`config.mk`:
```
export PLATFORM = ihp-sg13g2
export DESIGN_NAME = icache_fetch_arbiter
export DESIGN_NICKNAME = d
export VERILOG_FILES = /design/src/rtl/icache_fetch_arbiter.sv
export SDC_FILE = /design/constraint.sdc
export NUM_CORES = 1
export LEC_CHECK = 0
export BUFFER_PORTS_ARGS = -buffer_cell sg13g2_buf_2
export CAP_MARGIN = 20
export CORE_MARGIN = 20
export CORE_UTILIZATION = 40
export CTS_CLUSTER_DIAMETER = 60
export DETAILED_ROUTE_END_ITERATION = 16
export GPL_TIMING_DRIVEN = 0
export PLACE_DENSITY_LB_ADDON = 0.15
export SETUP_SLACK_MARGIN = 0.1
export SLEW_MARGIN = 10
export SYNTH_ARGS = -nofsm -noshare
export SYNTH_HDL_FRONTEND = slang
export SYNTH_SLANG_ARGS = --single-unit
```
`constraint.sdc`:
```
create_clock -name clk -period 2.35 [get_ports clk]
set_input_delay 0.235 -clock clk [delete_from_list [all_inputs] [get_ports clk]]
set_output_delay 0.235 -clock clk [all_outputs]
set_load 0.03 [all_outputs]
```
`src/rtl/icache_fetch_arbiter.sv`:
```
`default_nettype none
// ============================================================================
// Module   : icache_fetch_arbiter
// Purpose  : Shares one I-Cache fetch port between the way0 and way1
//            instruction fetch units. Arbitrates round-robin and holds the
//            granted request and address stable until the cache answers.
//            Routes the returned instruction to the owning way. A redirect
//            (jumpFlag_i) squashes the in-flight fetch, and the late
//            response is drained and discarded.
// Ports    :
//   clk, reset_n            core clock, asynchronous active-low reset
//   jumpFlag_i              redirect: squash in-flight and new fetches
//   way0_* / way1_*         per-way request, address, response valid, data
//   request_o               fetch request to the I-Cache
//   instAddr_fetch_o        registered fetch address to the I-Cache
//   dataOk_i, inst_fetch_i  response valid and instruction from the I-Cache
//   grant_o                 one-hot owner {way1,way0}; 0 when idle/draining
//   timeout_o               sticky flag: cache did not answer in time
// Revision : 1.0 - initial release
// ============================================================================
module icache_fetch_arbiter #(
  parameter int ADDR_WIDTH     = 32,
  parameter int INST_WIDTH     = 32,
  parameter int TIMEOUT_CYCLES = 255
) (
  input  logic                  clk,
  input  logic                  reset_n,
  input  logic                  jumpFlag_i,
  // way0 fetch unit
  input  logic                  way0_request_i,
  input  logic [ADDR_WIDTH-1:0] way0_instAddr_fetch_i,
  output logic                  way0_dataOk_o,
  output logic [INST_WIDTH-1:0] way0_inst_fetch_o,
  // way1 fetch unit
  input  logic                  way1_request_i,
  input  logic [ADDR_WIDTH-1:0] way1_instAddr_fetch_i,
  output logic                  way1_dataOk_o,
  output logic [INST_WIDTH-1:0] way1_inst_fetch_o,
  // I-Cache side
  output logic                  request_o,
  output logic [ADDR_WIDTH-1:0] instAddr_fetch_o,
  input  logic                  dataOk_i,
  input  logic [INST_WIDTH-1:0] inst_fetch_i,
  // status
  output logic [1:0]            grant_o,
  output logic                  timeout_o
);

  localparam int                 c_cnt_w   = $clog2(TIMEOUT_CYCLES + 1);
  localparam logic [c_cnt_w-1:0] c_cnt_max = c_cnt_w'(TIMEOUT_CYCLES);

  typedef enum logic [1:0] {
    S_IDLE  = 2'd0,
    S_BUSY0 = 2'd1,
    S_BUSY1 = 2'd2,
    S_DRAIN = 2'd3
  } state_t;

  state_t                r_state;
  logic                  r_request;
  logic [ADDR_WIDTH-1:0] r_addr;
  logic [1:0]            r_grant;
  logic                  r_timeout;
  logic                  r_last_grant;   // 0 = way0 served last, 1 = way1
  logic [c_cnt_w-1:0]    r_wait_cnt;

  logic                  w_busy0;
  logic                  w_busy1;
  logic                  w_served;
  logic                  w_eff_last;
  logic                  w_any_req;
  logic                  w_pick1;
  logic                  w_issue;
  logic [ADDR_WIDTH-1:0] w_win_addr;
  logic [c_cnt_w-1:0]    w_cnt_next;
  logic                  w_ok0;
  logic                  w_ok1;

  assign w_busy0   = (r_state == S_BUSY0);
  assign w_busy1   = (r_state == S_BUSY1);
  assign w_served  = (w_busy0 | w_busy1) & dataOk_i;
  assign w_any_req = way0_request_i | way1_request_i;

  // When a way is being served this cycle it becomes the last grant
  // immediately, so the other way wins a tie in the back-to-back re-issue.
  assign w_eff_last = w_served ? w_busy1 : r_last_grant;

  // way1 wins if it is the only requester, or on a tie when way0 was last.
  assign w_pick1    = way1_request_i & (~way0_request_i | ~w_eff_last);
  assign w_win_addr = w_pick1 ? way1_instAddr_fetch_i : way0_instAddr_fetch_i;

  // A new fetch starts from IDLE, or back-to-back on a normal completion.
  // A redirect blocks both.
  assign w_issue = ~jumpFlag_i & w_any_req &
                   ((r_state == S_IDLE) | w_served);

  // Saturating wait counter step.
  assign w_cnt_next = (r_wait_cnt == c_cnt_max) ? c_cnt_max : r_wait_cnt + 1'b1;

  // Responses are forwarded combinationally in the cycle the cache answers.
  assign w_ok0 = w_busy0 & dataOk_i & ~jumpFlag_i;
  assign w_ok1 = w_busy1 & dataOk_i & ~jumpFlag_i;

  assign way0_dataOk_o     = w_ok0;
  assign way1_dataOk_o     = w_ok1;
  assign way0_inst_fetch_o = w_ok0 ? inst_fetch_i : '0;
  assign way1_inst_fetch_o = w_ok1 ? inst_fetch_i : '0;

  assign request_o        = r_request;
  assign instAddr_fetch_o = r_addr;
  assign grant_o          = r_grant;
  assign timeout_o        = r_timeout;

  always_ff @(posedge clk or negedge reset_n) begin
    if (!reset_n) begin
      r_state      <= S_IDLE;
      r_request    <= 1'b0;
      r_addr       <= '0;
      r_grant      <= 2'b00;
      r_timeout    <= 1'b0;
      r_last_grant <= 1'b1;
      r_wait_cnt   <= '0;
    end else if (w_issue) begin
      r_state    <= w_pick1 ? S_BUSY1 : S_BUSY0;
      r_request  <= 1'b1;
      r_addr     <= w_win_addr;
      r_grant    <= w_pick1 ? 2'b10 : 2'b01;
      r_wait_cnt <= '0;
      if (w_served) begin
        r_last_grant <= w_busy1;
      end
    end else begin
      case (r_state)
        S_IDLE: begin
          // Nothing pending or redirect active: stay idle.
          r_request <= 1'b0;
          r_grant   <= 2'b00;
        end

        S_BUSY0, S_BUSY1: begin
          if (dataOk_i) begin
            // Completion with no follow-on fetch; a squashed completion
            // leaves the round-robin pointer untouched.
            if (!jumpFlag_i) begin
              r_last_grant <= w_busy1;
            end
            r_state   <= S_IDLE;
            r_request <= 1'b0;
            r_grant   <= 2'b00;
          end else if (jumpFlag_i) begin
            // Keep the address and request up so the cache can finish
            // the outstanding access; its data is thrown away.
            r_state    <= S_DRAIN;
            r_grant    <= 2'b00;
            r_wait_cnt <= '0;
          end else begin
            r_wait_cnt <= w_cnt_next;
            if (w_cnt_next == c_cnt_max) begin
              r_timeout <= 1'b1;
            end
          end
        end

        S_DRAIN: begin
          if (dataOk_i) begin
            r_state   <= S_IDLE;
            r_request <= 1'b0;
            r_grant   <= 2'b00;
          end else begin
            r_wait_cnt <= w_cnt_next;
            if (w_cnt_next == c_cnt_max) begin
              r_timeout <= 1'b1;
            end
          end
        end

        default: begin
          r_state   <= S_IDLE;
          r_request <= 1'b0;
          r_grant   <= 2'b00;
        end
      endcase
    end
  end

endmodule
`default_nettype wire

```
==> flow_summary_export.csv <==
group,metric,value,unit
layout,layout.nets,845,
synthesis,synth.cell_area,7040,µm²
worst_hold_path,hp-start,"dataOk_i",
worst_hold_path,hold_depth,3,
worst_setup_path,reg2reg_depth,10,
cts,numCtsBuffers,9,
layout,n_antenna_cell,0,
layout,area_delta_synth_final,34.6,%
sta,finalHoldViolCount,0,
global_routing,use_metal4,0,%
global_routing,grt.busiest_layer,"Metal2",
power,total_power,2.86,mW
worst_setup_path,crit_arrival,1630,ps
drt,dr.pass1.iters,5,
sta,period_share,79.2,%
cts,cts_sinks,47,
power,cellPowerDensity,302,nW/µm²
cts,root_buffer,"buf_4",
die,start_util,41.4,%
cts,cts_tree,"built",
global_routing,track_usage,9.84,%
die,pin_count,204,
die,die_w,173,µm
sta,setup_tns,0,ps
synthesis,synth_area_per_cell,15.1,µm²
sta,drv_fanout,0,
sta,finalCriticalPeriod,1860,ps
global_routing,grt_pass1_wl,32500,µm
sta,grt_setup_unrepaired,"no",
place,place_congestion,0.552,
synthesis,syn_inst,466,
power,vdd_drop_max,0.00353,V
synthesis,yosysSeqAreaShare,32.7,%
drt,wl_per_cell,29.9,µm
synthesis,synth_cell_type_count,27,
sta,worst_pin_slew,284,ps
sta,finClkSkew,5.77,ps
worst_setup_path,crit_required,2120,ps
cts,postCtsHoldBufs,0,
cts,post_cts_resized,0,
drt,drt-initial-drc-count,276,
die,row_count,34,
global_routing,use_metal3,14.5,%
drt,routed_via_density,6.10,
cts,clk_latency,230,ps
cts,clkTransAtPathRegs,50,ps
global_routing,antenna_found_initial,0,
worst_setup_path,r2r-start,"r_state[1]",
run,cap_violations,0,
synthesis,syn-num-nets,568,
global_routing,grt_max_degree,9,
global_routing,globalRoutemetal2Util,26.2,%
sta,slew-limit-headroom,88.7,%
drt,drc_errors,0,
worst_setup_path,crit_slowest_cell,"nor3_2",
drt,wl,22200,µm
power,p_leak,525,nW
worst_setup_path,rrSetupSlack,620,ps
sta,hold_ws,262,ps
place,port_buffers,202,
worst_setup_path,crit_path_frequent_cell,"buf_1",
worst_setup_path,path_cells,"buf_4 -> buf_1 -> buf_8 -> buf_1 -> nor3_2 -> buf_8 -> buf_1 -> and2_1 -> buf_2",
die,die_h,173,µm
drt,num_vias,4529,
sta,maxSlewViolCount,0,
sta,max_freq,537,MHz
outcome,status,"finished clean",
cts,clk_path_buf_depth,2,
worst_hold_path,hold_end,"r_state[1]",
worst_setup_path,worst-path-max-fanout,8,
global_routing,grt_pass1_vias,4467,
drt,drt.antenna.violating_nets,0,
cts,cts_max_level,3,
worst_setup_path,end_kind,"output port",
layout,final_cells,742,
die,taps,0,
place,place_ws,455,ps
die,dieArea,29800,µm²
worst_setup_path,reg2reg_to,"instAddr_fetch_o[30]",
sta,setup_viol,0,
worst_hold_path,worstHoldPathType,"input pin to register",
layout,fillers,1032,
die,core-area,17000,µm²
global_routing,grt_overflow_total,0,
worst_setup_path,slowest_delay,290,ps
place,dp.cells,732,
cts,post-cts-setup-buffers,0,
worst_setup_path,worstSetupPathType,"input pin to output port",
layout,drive_gt1_share,38.9,%
place,dp_hpwl,18800,µm
worst_setup_path,cp-start-kind,"input pin",
sta,setup_slack,488,ps
synthesis,yosys_warnings,1,
synthesis,ys_ff_latch,47,
## layout make-up
class	instances	area, µm²	share of cell area (%)
plain buffers	64	871	9.19
clock buffers	9	131	1.38
clock inverters	1	5.44	0.0574
inverters	12	65.3	0.689
multi-input cells	343	3800	40.1
flip-flops and latches	47	2300	24.3
repair buffers	266	2300	24.2
## logic make-up (layout without fill, tap and decap cells)
family / count (synthesis) / in the layout / synth area share (%)
AND/OR/NAND/NOR: 241 / 241 / 37.9
flip-flops: 47 / 47 / 32.7
buffers and inverters: 76 / 352 / 13.3
AO/OA/AOI/OAI: 102 / 102 / 16.1
## report_power, final
part	switching, mW	internal, mW	total (mW)
clock	0.186	0.142	0.329
combinational	0.667	0.461	1.13
sequential	0.0751	1.33	1.40
## flip-flops by register name, summed over array words and instances, names as in the netlist
signal / flops
request_o: 1
r_last_grant: 1
instAddr_fetch_o: 32
grant_o: 2
r_wait_cnt: 8
timeout_o: 1
r_state: 2
## cells in the mapped netlist (all sizes together)
master | instances | area share, %
and4 | 32 | 6.6
nand3b | 1 | 0.18
nor2 | 13 | 1.4
or3 | 33 | 6.0
a22oi | 7 | 1.1
nand2b | 2 | 0.26
or2 | 5 | 0.64
a21o | 3 | 0.54
nand3 | 4 | 0.52
and2 | 65 | 8.4
o21ai | 20 | 2.6
nor2b | 2 | 0.31
nor3 | 69 | 12
buf | 64 | 12
dfrbpq | 47 | 33
inv | 12 | 0.93
nand2 | 12 | 1.2
a221oi | 33 | 6.8
nand4 | 3 | 0.46
a21oi | 39 | 5.1
## cell usage in the layout, fill, tap and decap left out, types with 4 or more instances in the layout
cell	instances
a21oi_1	38
a221oi_1	33
a22oi_1	7
and2_1	65
and4_1	32
buf_1	83
buf_2	219
buf_4	18
buf_8	19
dfrbpq_1	47
inv_1	13
nand2_1	12
nand3_1	4
nor2_1	12
nor3_1	39
nor3_2	30
o21ai_1	20
or2_1	5
or3_1	33
## per-stage QoR
step	area, µm²	utilization [%]
finish	9470	55.6
global route	9470	55.6
CTS	9470	55.6
detailed placement	9340	54.8
global placement	8870	52.1
floorplan	7040	-
## layer usage
layer   up-vias  part of all wire, %  wire length (µm)
Metal5        -                    0                 0
Metal4        0                  3.0               672
Metal3      134                   43              9560
Metal2     2101                   54             12000
Metal1     2294                    -                 -
## how the worst max path moves through the flow
stage,start,to,depth (start not counted)
after floorplan,jumpFlag_i,way0_inst_fetch_o[22],5
after global placement,dataOk_i,way0_inst_fetch_o[24],7
after detailed placement,jumpFlag_i,way0_inst_fetch_o[9],9
after CTS,jumpFlag_i,way0_inst_fetch_o[9],9
after global routing,r_state[1],way0_inst_fetch_o[22],8
final,jumpFlag_i,way0_inst_fetch_o[9],9
## critical path, delay by kind of cell
family                 cells  cell delay [ps]
AND/OR/NAND/NOR            2              420
buffers and inverters      7              980
(Power assumes the default switching activity.)
